## src/rtl/cory_demux4_pkg.sv

```systemverilog
// Shared constants and helpers for the tagged 4-way return demux.
// Statistics are enabled by defining CORY_DEMUX4_TAGGED_STAT_EN.
package cory_demux4_pkg;

    localparam int TAG_W  = 2;
    localparam int NUM_CH = 4;

    function automatic int ptr_width(input int depth);
        return $clog2(depth) + 1;
    endfunction

    // The 33-bit sum keeps a carry out of bit 31 from looking like a small value.
    function automatic logic [31:0] sat_add(input logic [31:0] a,
                                            input logic [31:0] b,
                                            input logic [31:0] max_v);
        logic [32:0] sum;
        sum = {1'b0, a} + {1'b0, b};
        return (sum > {1'b0, max_v}) ? max_v : sum[31:0];
    endfunction

endpackage

```

## src/rtl/_cory_demux4_fifo.sv

```systemverilog
// D-deep, W-wide FIFO with valid/ready on both sides. The head is read
// straight from the storage registers, so there is no input-to-output path.
module _cory_demux4_fifo
    import cory_demux4_pkg::*;
#(
    parameter int W = 8,
    parameter int D = 2
) (
    input  logic         clk,
    input  logic         reset,
    input  logic         i_v,
    input  logic [W-1:0] i_d,
    output logic         o_r,
    output logic         o_v,
    output logic [W-1:0] o_d,
    input  logic         i_r
);

    localparam int PW = ptr_width(D);
    localparam int AW = PW - 1;

    logic [PW-1:0] wr_q, wr_d;
    logic [PW-1:0] rd_q, rd_d;
    logic [W-1:0]  mem_q [D];
    logic [W-1:0]  mem_d [D];
    logic          full;
    logic          empty;
    logic          push;
    logic          pop;

    // Pointers carry one extra bit so full and empty are distinguishable.
    assign full  = (wr_q ^ rd_q) == PW'(D);
    assign empty = (wr_q == rd_q);
    assign o_r   = !full;
    assign o_v   = !empty;
    assign o_d   = mem_q[rd_q[AW-1:0]];
    assign push  = i_v && !full;
    assign pop   = !empty && i_r;

    always_comb begin
        mem_d = mem_q;
        wr_d  = wr_q;
        rd_d  = rd_q;
        if (push) begin
            mem_d[wr_q[AW-1:0]] = i_d;
            wr_d                = wr_q + PW'(1);
        end
        if (pop) begin
            rd_d = rd_q + PW'(1);
        end
    end

    // Storage needs no reset; clearing the pointers discards buffered beats.
    always_ff @(posedge clk) begin
        mem_q <= mem_d;
        if (reset) begin
            wr_q <= '0;
            rd_q <= '0;
        end else begin
            wr_q <= wr_d;
            rd_q <= rd_d;
        end
    end

endmodule

```

## src/rtl/cory_demux4_tagged.sv

```systemverilog
// Routes a tagged stream back to 4 channels, each with a private FIFO.
// Define CORY_DEMUX4_TAGGED_STAT_EN for saturating weighted beat counters.
module cory_demux4_tagged
    import cory_demux4_pkg::*;
#(
    parameter int N = 8,
    parameter int L = 4,
    parameter int B = 8,
    parameter int D = 2
) (
    input  logic             clk,
    input  logic             reset,
    input  logic             i_a_v,
    input  logic [N-1:0]     i_a_d,
    input  logic [TAG_W-1:0] i_a_s,
    input  logic [L-1:0]     i_a_wt,
    output logic             o_a_r,
    output logic             o_z0_v,
    output logic [N-1:0]     o_z0_d,
    input  logic             i_z0_r,
    output logic             o_z1_v,
    output logic [N-1:0]     o_z1_d,
    input  logic             i_z1_r,
    output logic             o_z2_v,
    output logic [N-1:0]     o_z2_d,
    input  logic             i_z2_r,
    output logic             o_z3_v,
    output logic [N-1:0]     o_z3_d,
    input  logic             i_z3_r,
    output logic [B:0]       o_st_cnt0,
    output logic [B:0]       o_st_cnt1,
    output logic [B:0]       o_st_cnt2,
    output logic [B:0]       o_st_cnt3,
    input  logic             i_st_clr,
    output logic             o_busy
);

`ifdef CORY_DEMUX4_TAGGED_STAT_EN
    localparam int FW = N + L;
`else
    localparam int FW = N;
`endif

    logic [NUM_CH-1:0] ch_push_v;
    logic [NUM_CH-1:0] ch_r;
    logic [NUM_CH-1:0] ch_v;
    logic [NUM_CH-1:0] ch_rdy_in;
    logic [FW-1:0]     ch_d [NUM_CH];
    logic [FW-1:0]     in_word;

    assign ch_rdy_in = {i_z3_r, i_z2_r, i_z1_r, i_z0_r};

    for (genvar k = 0; k < NUM_CH; k++) begin : g_ch
        assign ch_push_v[k] = i_a_v && (i_a_s == TAG_W'(k));

        _cory_demux4_fifo #(
            .W (FW),
            .D (D)
        ) u_fifo (
            .clk   (clk),
            .reset (reset),
            .i_v   (ch_push_v[k]),
            .i_d   (in_word),
            .o_r   (ch_r[k]),
            .o_v   (ch_v[k]),
            .o_d   (ch_d[k]),
            .i_r   (ch_rdy_in[k])
        );
    end

    // Ready only reflects the tagged channel, so other channels never stall us.
    assign o_a_r  = ch_r[i_a_s];
    assign o_busy = |ch_v;

    assign o_z0_v = ch_v[0];
    assign o_z1_v = ch_v[1];
    assign o_z2_v = ch_v[2];
    assign o_z3_v = ch_v[3];
    assign o_z0_d = ch_d[0][N-1:0];
    assign o_z1_d = ch_d[1][N-1:0];
    assign o_z2_d = ch_d[2][N-1:0];
    assign o_z3_d = ch_d[3][N-1:0];

`ifdef CORY_DEMUX4_TAGGED_STAT_EN
    localparam int          CW      = B + 1;
    localparam logic [31:0] CNT_MAX = 32'((64'd1 << CW) - 64'd1);

    logic [NUM_CH-1:0] ch_pop;
    logic [CW-1:0]     cnt_q [NUM_CH];
    logic [CW-1:0]     cnt_d [NUM_CH];

    assign in_word = {i_a_wt, i_a_d};
    assign ch_pop  = ch_v & ch_rdy_in;

    // The weight travels with the beat and is charged when the beat leaves.
    always_comb begin
        for (int k = 0; k < NUM_CH; k++) begin
            cnt_d[k] = cnt_q[k];
            if (i_st_clr) begin
                cnt_d[k] = '0;
            end else if (ch_pop[k]) begin
                cnt_d[k] = CW'(sat_add(32'(cnt_q[k]),
                                       32'(ch_d[k][FW-1:N]) + 32'd1,
                                       CNT_MAX));
            end
        end
    end

    always_ff @(posedge clk) begin
        if (reset) begin
            for (int k = 0; k < NUM_CH; k++) begin
                cnt_q[k] <= '0;
            end
        end else begin
            cnt_q <= cnt_d;
        end
    end

    assign o_st_cnt0 = cnt_q[0];
    assign o_st_cnt1 = cnt_q[1];
    assign o_st_cnt2 = cnt_q[2];
    assign o_st_cnt3 = cnt_q[3];
`else
    logic unused_stat;

    assign in_word     = i_a_d;
    assign o_st_cnt0   = '0;
    assign o_st_cnt1   = '0;
    assign o_st_cnt2   = '0;
    assign o_st_cnt3   = '0;
    assign unused_stat = ^{i_st_clr, i_a_wt};
`endif

endmodule
```

## config.mk

```make
export PLATFORM = asap7
export DESIGN_NAME = cory_demux4_tagged
export DESIGN_NICKNAME = d
export VERILOG_FILES = /design/src/rtl/cory_demux4_pkg.sv /design/src/rtl/_cory_demux4_fifo.sv /design/src/rtl/cory_demux4_tagged.sv
export SDC_FILE = /design/constraint.sdc
export NUM_CORES = 1
export LEC_CHECK = 0
export BUFFER_PORTS_ARGS = -buffer_cell BUFx4_ASAP7_75t_R
export CAP_MARGIN = 30
export CORE_MARGIN = 2
export CORE_UTILIZATION = 51
export CORNER = TC
export DETAILED_ROUTE_END_ITERATION = 10
export PLACE_DENSITY = 0.88
export SLEW_MARGIN = 5
export SYNTH_ARGS = -nofsm -noshare
export SYNTH_HDL_FRONTEND = slang
export SYNTH_HIERARCHICAL = 1
export SYNTH_MINIMUM_KEEP_SIZE = 0
export SYNTH_SLANG_ARGS = --single-unit
```

## constraint.sdc

```tcl
# times in ps, capacitances in fF
create_clock -name clk -period 240 [get_ports clk]
set_clock_uncertainty 20 [all_clocks]
set_input_delay 12 -clock clk [delete_from_list [all_inputs] [get_ports clk]]
set_output_delay 12 -clock clk [all_outputs]
set_load 0.5 [all_outputs]
```

==> results of run 1 <==
==> per-stage QoR <==
stage | hold slack, ps | cell area, um^2 | instances | total power, mW | setup TNS, ps
floorplan | 1.16 | 68.5 | 538 | 0.816 | 0
global placement | 32.8 | 73.5 | 640 | 0.914 | 0
detailed placement | 33.5 | 73.5 | 640 | 0.921 | 0
CTS | 0.133 | 85.1 | 716 | 1.33 | -994
global route | 0.0659 | 86.3 | 722 | 1.38 | -1837
finish | 0.815 | 86.3 | 722 | 1.35 | -1410
==> critical path, delay by kind of cell (launching register included) <==
kind	cells	cell delay, ps
buffers and inverters	2	49
AND/OR/NAND/NOR	2	50
XOR/XNOR	1	34
flip-flops	1	65
==> per-layer routing <==
metal / share of wire (%) / up-vias / wire length [um] / track usage, %
M3: 51 / 378 / 801 / 16.2
M4: 12 / 65 / 192 / 3.15
M6: 0 / 0 / 0 / 0.0499
M2: 34 / 2677 / 533 / 15.7
M5: 3.2 / 0 / 51 / 2.10
M1: - / 1899 / - / -
M7: 0 / - / 0 / 0.0708
==> final cells by class <==
| class | instances | area (um^2) | share of cell area [%] |
|---|---|---|---|
| tie | 36 | 1.57 | 1.82 |
| sequential | 80 | 23.3 | 27.0 |
| multi-input combinational | 298 | 37.2 | 43.1 |
| clock buffer | 12 | 2.00 | 2.31 |
| inverter | 60 | 2.78 | 3.23 |
| clock inverter | 4 | 0.656 | 0.760 |
| tap | 82 | 2.39 | 2.77 |
| timing repair buffer | 150 | 16.4 | 19.0 |
==> cell usage in the layout (no fill, tap or decap), drive strengths merged <==
cell,instances
AOI21,4
OA31,12
OA211,6
AND3,36
OR4,1
NOR2,1
XNOR2,8
XOR2,4
OA221,4
AO22,32
AND2,20
BUF,162
TIELO,36
OA21,44
NAND2,78
OR3,4
CKINVDC,1
DFFHQN,80
OAI22,32
AO211,4
INV,63
AND4,8
==> flip-flops by register name, indices dropped and copies added (netlist names) <==
register / count
g_ch.u_fifo/mem_q: 64
g_ch.u_fifo/rd_q: 8
g_ch.u_fifo/wr_q: 8
==> cell families after synthesis <==
family                    share of synthesized area [%]
DFF                                                34.8
xor gates and xnor gates                           2.96
AOI/OAI and AO/OA                                  29.1
and+or+nand+nor                                    20.4
buffers and inverters                              12.6
other                                            0.0653
==> report_power, final <==
group / leakage, nW / internal, mW / total, mW / switching (mW)
combinational: 61.1 / 0.269 / 0.439 / 0.170
sequential: 18.2 / 0.512 / 0.572 / 0.0595
clock: 3.37 / 0.179 / 0.336 / 0.157
total: 82.6 / 0.960 / 1.35 / 0.387
==> repair_timing <==
action	CTS	global route
pin swaps	55	29
setup buffers	22	6
cloned	7	0
hold buffers	31	2
hold endpoints to repair	80	3
setup endpoints to repair	38	95
resized for setup	125	18
==> worst paths after layout <==
path | startpoint | to | slack, ps
setup reg to reg | g_ch[0].u_fifo/rd_q[1] | g_ch[0].u_fifo/mem_q[14] | -24
hold / removal | i_z1_r | g_ch[1].u_fifo/rd_q[1] | 0.8
hold reg to reg | g_ch[3].u_fifo/mem_q[9] | g_ch[3].u_fifo/mem_q[9] | 34
setup / recovery | g_ch[3].u_fifo/wr_q[1] | o_busy | -56
==> summary.md, run 1 <==
| Metric | Value |
|---|---|
| Status | `finished, violations left` |
| Failing checks | `negative setup slack` |
| Crit Path Class | `flip-flop to output pin` |
| Largest net degree at the start of global routing | `16` |
| Worst Path Arrival | `264 ps` |
| # diodes | `0` |
| Gpl congestion | `0.575` |
| Synth warnings | `36` |
| Clock Sinks | `80` |
| Register area share after synthesis | `34.8%` |
| Synthesized instance count | `503` |
| H-tree levels | `3` |
| DRT Pass-1 Iters | `4` |
| Crit-path cells | `BUFx3, XNOR2x2, NAND2x2, OR4x1, BUFx4f` |
| Reg2Reg Depth | `6` |
| CTS tree | `built` |
| Clock root cell | `BUFx4` |
| Die X | `15.5 um` |
| Drt total wl | `1.58 mm` |
| # nets final | `657` |
| Final setup margin | `-56.3 ps` |
| Commonest cells in the netlist | `DFFHQNx1 (80), NAND2x1 (78), INVx1 (60), BUFx2 (48), OA21x2 (44)` |
| CP required | `208 ps` |
| Cell Rows | `41` |
| DRC violations left | `0` |
| Pins Over Slew Limit | `0` |
| Final HPWL DP | `1.06 mm` |
| Synth area leader | `DFFHQNx1` |
| Vias in the first global route | `4,813` |
| Syn_area_per_cell | `0.133 um^2` |
| Synthesized flop and latch total | `80` |
| Filler cell count | `534` |
| DIE AREA | `239 um^2` |
| Grt ovf | `0` |
| Top-count cell post-synth | `DFFHQNx1` |
| Ys flop type | `DFFHQNx1` |
| CP endpoint kind | `output pin` |
| Synthesized area | `67.0 um^2` |
| Relative slew slack | `78.7%` |
| Critical path peak fanout | `3` |
| P&R area growth vs syn | `28.9%` |
| Max frequency | `3380 MHz` |
| CTS Buf Count | `9` |
| Main area contributors after synthesis | `DFFHQNx1 (35%), NAND2x1 (10%), AO22x2 (7.0%)` |
| Final core utilization | `68.4%` |
| PwrDens | `15,600 mW/mm^2` |
| Clock transition at the registers of the reported paths | `27 ps` |
| Fin crit share | `123%` |
| Worst-skew pair later-pin latency | `67 ps` |
| Worst-margin pin slew | `68.2 ps` |
| Port Buf Inserts | `54` |
| Dpl ws | `7.28 ps` |
| First-pass GRT wire length | `2.42 mm` |
| Total number of vias | `5,019` |
| Hold crit path type | `input port to flip-flop` |
| RSZ-0062 raised after global routing | `true` |
| WL/cell | `2.19 um` |
| CTS Buffer Depth | `2` |
| Worst VDD drop | `0.00636 V` |
| Max stage delay on crit path | `65 ps` |
| Final number of setup-violating endpoints | `70` |
| Core area | `126 um^2` |
| DRT iter0 DRCs | `122` |
| Min cycle time layout | `296 ps` |
| Synth cell types | `26` |
| CP Launch Type | `flip-flop` |
| Layout cell share with drive strength beyond 1 | `53.0%` |
| Routed Antenna Nets | `0` |
| Leak pwr | `82.6 nW` |
| Final hold violation count | `0` |
| I/O pin count | `96` |
| Asr flop ratio synth | `0%` |
| Synth top area share | `34.8%` |
| Vias per cell | `6.95` |
| Hold Path Depth | `5` |
| Die H | `15.5 um` |
| Maxcap violations | `0` |
| Initial Util | `53.1%` |
| Tot GR Track Use | `7.67%` |
| Worst path slowest cell | `DFFHQNx1` |
(Power assumes the default switching activity.)
==> run 2, diff against run 1 <==
Settings changed: CAP_MARGIN 30 to 0, REMOVE_ABC_BUFFERS set to 1, SKIP_LAST_GASP set to 1.
==> run 2 against run 1 <==
Net effect:
- sequential power barely moved
- sequential cell count did not move
- critical path type unchanged
- register-to-register slack improved by 18 ps
- the flow still finishes with violations (negative setup slack)
- cell count fell by 0.55%
- global-route usage rose by 0.44 points
- total power fell by 3.5%
==> summary.md, run 2 (same netlist as run 1, synthesis figures left out) <==
| Metric | Value |
|---|---|
| Status | `finished, violations left` |
| Failing checks | `negative setup slack` |
| Leak pwr | `80.5 nW` |
| Worst Path Arrival | `267 ps` |
| Crit-path cells | `BUFx3, XNOR2x2, NAND2x1, OR4x1, BUFx4f` |
| CTS Buffer Depth | `2` |
| Total number of vias | `5,026` |
| # nets final | `653` |
| I/O pin count | `96` |
| Final instance area | `85.1 um^2` |
| Port Buf Inserts | `54` |
| RSZ-0062 raised after global routing | `true` |
| H-tree levels | `3` |
| Vias per cell | `7.00` |
| Min cycle time layout | `299 ps` |
| Final number of setup-violating endpoints | `51` |
| Reg2reg setup slack | `-6 ps` |
| Commonest non-fill, non-tap cell in the layout | `DFFHQNx1` |
| Drt total wl | `1.66 mm` |
| Routed Antenna Nets | `0` |
| First-pass GRT wire length | `2.51 mm` |
| Final hold violation count | `0` |
| CTS tree | `built` |
| Max stage delay on crit path | `67 ps` |
| Die X | `15.5 um` |
| Max frequency | `3340 MHz` |
| Most frequent cells in the layout | `DFFHQNx1 (80), INVx1 (54), BUFx3 (45)` |
| Total Neg Setup Slack | `-1042 ps` |
| Cells after DPL | `638` |
| PwrDens | `15,300 mW/mm^2` |
| Largest reg by FF count | `g_ch.u_fifo/mem_q` |
| Placed cell areas | `73.0 um^2` |
| Largest net degree at the start of global routing | `13` |
| Hold crit path type | `input port to flip-flop` |
| Maxcap violations | `0` |
| Worst-skew pair later-pin latency | `63 ps` |
| Worst VDD drop | `0.00574 V` |
| Clock Sinks | `80` |
| DRC violations left | `0` |
| Grt ovf | `0` |
| # diodes | `0` |
| Max reg flops | `64` |
| DRT iter0 DRCs | `61` |
| WL/cell | `2.31 um` |
| Vias in the first global route | `4,791` |
| Pins Over Slew Limit | `0` |
| Layout cell share with drive strength beyond 1 | `53.3%` |
| Cell Rows | `41` |
| Gpl congestion | `0.535` |
| Crit Path Class | `flip-flop to output pin` |
| Initial Util | `53.1%` |
| CP endpoint kind | `output pin` |
| CP required | `208 ps` |
| DIE AREA | `239 um^2` |
| Die H | `15.5 um` |
| P&R area growth vs syn | `27.1%` |
| Critical path peak fanout | `3` |
| Final HPWL DP | `1.06 mm` |
| CP Launch Type | `flip-flop` |
| Fin crit share | `125%` |
| Core area | `126 um^2` |
| Fin cells | `718` |
| DRT Pass-1 Iters | `4` |
| Relative slew slack | `73.1%` |
| Final core utilization | `67.5%` |
| Clock root cell | `BUFx4` |
| Tot GR Track Use | `8.12%` |
| Top Registers | `g_ch.u_fifo/mem_q: 64 flops, g_ch.u_fifo/rd_q: 8 flops, g_ch.u_fifo/wr_q: 8 flops` |
| Clock transition at the registers of the reported paths | `24 ps` |
| Filler cell count | `528` |
| Dpl ws | `1.02 ps` |
| CTS Buf Count | `9` |
| Final setup margin | `-59.0 ps` |
| Worst-margin pin slew | `86.2 ps` |
| Worst path slowest cell | `DFFHQNx1` |
[run 2: cell types whose count changed in the layout (fill, tap and decap cells not counted), moves of 2 or more]
cell     previous run  this run
INVx2               0         5
BUFx2              32        35
BUFx6f             45        42
AND2x2             11        13
BUFx3              47        45
INVx1              56        54
INVx3               2         0
INVx4               3         1
INVx6               2         0
NAND2x1            44        42
NAND2x2            34        36
[run 2: final timing paths]
check	to	start	depth (start not counted)
hold reg to reg	g_ch[0].u_fifo/mem_q[13]	g_ch[0].u_fifo/mem_q[13]	1
setup reg to reg	g_ch[3].u_fifo/mem_q[11]	g_ch[3].u_fifo/wr_q[1]	5
setup / recovery	o_busy	g_ch[3].u_fifo/wr_q[1]	5
hold / removal	g_ch[1].u_fifo/rd_q[0]	i_z1_r	5
[run 2: area by class of cell]
type / instances / area, um^2 / area share (%)
clock buffer: 16 / 2.06 / 2.42
sequential: 80 / 23.3 / 27.4
multi-input combinational: 299 / 37.3 / 43.8
timing repair buffer: 145 / 15.7 / 18.5
tap: 82 / 2.39 / 2.81
inverter: 60 / 2.74 / 3.22
tie: 36 / 1.57 / 1.85
[run 2: power breakdown]
group	leakage, nW	total [mW]	internal [mW]	switching, mW
Sequential	18.2	0.573	0.513	0.0602
Clock	2.64	0.291	0.157	0.134
Combinational	59.6	0.436	0.267	0.169
Total	80.5	1.30	0.937	0.363
[run 2: per-layer routing]
metal	vias to the layer above	wire length (um)	track usage, %
M7	-	0	0
M1	1894	-	-
M2	2684	539	17.2
M3	377	846	17.2
M5	0	66	2.48
M6	0	0	0
M4	71	205	2.41
[run 2: what timing repair did]
action,4_1_cts,5_1_grt
cloned,6,1
hold buffers,32,0
endpoints found under the setup margin,38,98
setup buffers,19,7
pin swaps,20,37
hold endpoints to repair,80,0
gates resized for setup,110,35
[run 2: critical path, delay by kind of cell, from the launching register on]
kind | cells | cell delay (ps)
DFF | 1 | 67
and+or+nand+nor | 2 | 56
buffers and inverters | 2 | 49
xor gates and xnor gates | 1 | 30
[run 2: stage by stage]
step	power (mW)	hold slack (ps)
5_1_grt	1.33	0.0548
3_3_place_gp	0.912	32.8
3_5_place_dp	0.919	33.3
6_report	1.30	3.08
4_1_cts	1.27	1.24
2_1_floorplan	0.792	1.47
==> run 3, diff against run 2 <==
Settings changed: ABC_AREA set to 1, CORE_UTILIZATION 51 to 52, PLACE_DENSITY 0.88 to 0.89.
==> run 3 against run 2 <==
Net effect:
- synthesized cell count up 5.2%
- largest cell class unchanged
- setup slack improved by 8.1 ps
- critical path type unchanged
- the run still ends with negative setup slack unresolved
- cell count is 11% higher
- wire length rose by 0.97%
- worst hold slack worse by 1.0 ps
- count of clock-buffer cells in the layout decreased by 1
- global-route usage fell by 0.53 points
- total power grew 15%
- critical endpoint is now o_a_r
- utilization rose by 3.8 points
- die area grew 2.3%
==> summary.md, run 3 <==
| Metric | Value |
|---|---|
| Final core utilization | `71.3%` |
| CTS tree | `built` |
| Failing checks | `negative setup slack` |
| Top Registers | `g_ch.u_fifo/mem_q: 64 flops, g_ch.u_fifo/rd_q: 8 flops, g_ch.u_fifo/wr_q: 8 flops` |
| Hold crit path type | `input port to flip-flop` |
| # diodes | `0` |
| Worst-skew pair later-pin latency | `64 ps` |
| # nets final | `729` |
| DIE AREA | `244 um^2` |
| Worst Path Arrival | `259 ps` |
| Synth area leader | `DFFHQNx1` |
| Commonest cells in the netlist | `OAI21x1 (82), DFFHQNx1 (80), INVx1 (52), NOR2x1 (50), NAND2x1 (44)` |
| Ys flop type | `DFFHQNx1` |
| Initial Util | `53.7%` |
| Register area share after synthesis | `33.1%` |
| Synth top area share | `33.1%` |
| Worst VDD drop | `0.00550 V` |
| Cells after DPL | `682` |
| M4 WL | `187 um` |
| Crit Path Class | `flip-flop to output pin` |
| Commonest non-fill, non-tap cell in the layout | `OAI21x1` |
| Main area contributors after synthesis | `DFFHQNx1 (33%), OAI21x1 (14%), NAND2x2 (8.5%)` |
| Pins Over Slew Limit | `0` |
| Layout cell share with drive strength beyond 1 | `44.9%` |
| PwrDens | `16,000 mW/mm^2` |
| Final instance area | `93.4 um^2` |
| Largest net degree at the start of global routing | `20` |
| RSZ-0062 raised after global routing | `true` |
| Most frequent cells in the layout | `OAI21x1 (82), DFFHQNx1 (80), BUFx3 (68)` |
| Int Power | `1.03 mW` |
| Switch Pwr | `469 uW` |
| Syn_area_per_cell | `0.133 um^2` |
| Max reg flops | `64` |
| P&R area growth vs syn | `32.7%` |
| DRT Pass-1 Iters | `4` |
| CTS Buffer Depth | `2` |
| Core area | `131 um^2` |
| Seq. cell area | `23.3 um^2` |
| Total Neg Setup Slack | `-1765 ps` |
| Synth cell types | `22` |
| Final number of setup-violating endpoints | `103` |
| Final HPWL DP | `1.03 mm` |
| Clock Sinks | `80` |
| Routed Antenna Nets | `0` |
| CTS Buf Count | `9` |
| Fin cells | `796` |
| Placed cell areas | `77.7 um^2` |
| CP required | `208 ps` |
| DRT iter0 DRCs | `56` |
| Sw Ratio | `31.3%` |
| Seq pwr share | `42.0%` |
| Port Buf Inserts | `54` |
| Tot GR Track Use | `7.59%` |
| Worst-margin pin slew | `78.5 ps` |
| Logic pwr share | `34.5%` |
| Max frequency | `3440 MHz` |
| Area taken by multi-input logic gates | `40.2 um^2` |
| Clock power frac | `23.5%` |
| Vias in the first global route | `4,686` |
| Fin crit share | `121%` |
| Cell Rows | `42` |
| Status | `finished, violations left` |
| Filler cell count | `555` |
| Leak pwr | `96.0 nW` |
| Clock transition at the registers of the reported paths | `27 ps` |
| Final setup margin | `-50.9 ps` |
| I/O pin count | `96` |
| Die X | `15.6 um` |
| Hold WS | `2.03 ps` |
| Synthesized area | `70.4 um^2` |
| H-tree levels | `3` |
| CP Launch Type | `flip-flop` |
| Critical path peak fanout | `3` |
| M3 wire length | `906 um` |
| Relative slew slack | `75.5%` |
| Min cycle time layout | `291 ps` |
| Top-count cell post-synth | `OAI21x1` |
| Clock root cell | `BUFx4` |
| CP endpoint kind | `output pin` |
| Largest reg by FF count | `g_ch.u_fifo/mem_q` |
| Die H | `15.6 um` |
| Synthesized instance count | `529` |
| Final Power | `1.50 mW` |
| DRC violations left | `0` |
| Maxcap violations | `0` |
| WL/cell | `2.10 um` |
| Drt total wl | `1.67 mm` |
| Synth warnings | `36` |
| Grt ovf | `0` |
| Dpl ws | `0.353 ps` |
| Final hold violation count | `0` |
| Asr flop ratio synth | `0%` |
| First-pass GRT wire length | `2.39 mm` |
| Vias per cell | `6.28` |
| Total number of vias | `5,000` |
| Gpl congestion | `0.565` |
| Synthesized flop and latch total | `80` |
| DRT M2 WL | `546 um` |
[run 3: cell count changes after synthesis, moves of 32 or more]
| cell | before | now |
|---|---|---|
| AND3x1 | 36 | 4 |
| AO21x1 | 0 | 36 |
| AO22x2 | 32 | 0 |
| NAND2x1 | 78 | 44 |
| NAND2x2 | 0 | 41 |
| NAND3x1 | 0 | 32 |
| NOR2x1 | 0 | 50 |
| OA21x2 | 44 | 0 |
| OAI21x1 | 0 | 82 |
| OAI22x1 | 32 | 0 |
[run 3: power groups by stage]
stage	Clock [mW]	Sequential [mW]	Combinational, mW
2_1_floorplan	0	0.641	0.249
3_3_place_gp	0	0.626	0.418
3_5_place_dp	0	0.629	0.426
4_1_cts	0.350	0.622	0.503
5_1_grt	0.364	0.635	0.542
6_report	0.352	0.629	0.517
[run 3: cell families (layout without fill, tap and decap cells)]
group / after synthesis / in the layout / synth area share, %
other: 1 / 36 / 0.0621
buffers and inverters: 116 / 264 / 13.2
XOR/XNOR: 16 / 16 / 3.73
AO/OA/AOI/OAI: 130 / 130 / 20.0
AND/OR/NAND/NOR: 186 / 186 / 29.8
flip-flops: 80 / 80 / 33.1
[run 3: final timing paths]
path | to | slack, ps | start | depth (start not counted)
min | g_ch[2].u_fifo/rd_q[0] | 2 | i_z2_r | 6
max reg2reg | g_ch[0].u_fifo/mem_q[11] | -35 | g_ch[0].u_fifo/rd_q[0] | 8
min reg2reg | g_ch[1].u_fifo/mem_q[2] | 33 | g_ch[1].u_fifo/mem_q[2] | 1
max | o_a_r | -51 | g_ch[1].u_fifo/wr_q[0] | 6
[run 3: critical path: stages (launching register included)]
cell	delay, ps
DFFHQNx1	64
XNOR2x2	45
NAND2x1	17
AND2x2	23
OAI21x1	14
NAND2x2	15
BUFx6f	17
[run 3: timing repair]
item,4_1_cts,5_1_grt
hold buffers,28,0
setup buffers,30,27
endpoints found under the hold margin,80,0
gates cloned,7,10
pin swaps,19,51
gates resized for setup,81,47
endpoints found under the setup margin,40,109
[run 3: layout make-up]
cell class | count | share of cell area (%)
tie | 36 | 1.69
timing repair buffer | 192 | 22.3
clock buffer | 15 | 2.62
clock inverter | 1 | 0.109
sequential | 80 | 25.0
multi-input combinational | 332 | 43.0
inverter | 56 | 2.68
tap | 84 | 2.62
[run 3: metal layers]
layer  part of all wire (%)  GRT usage (%)  vias to the layer above
M1                        -              -                     1954
M2                       33           15.3                     2703
M3                       54           17.0                      295
M4                       11           2.99                       48
M5                      2.0           1.23                        0
M6                        0              0                        0
M7                        0              0                        -
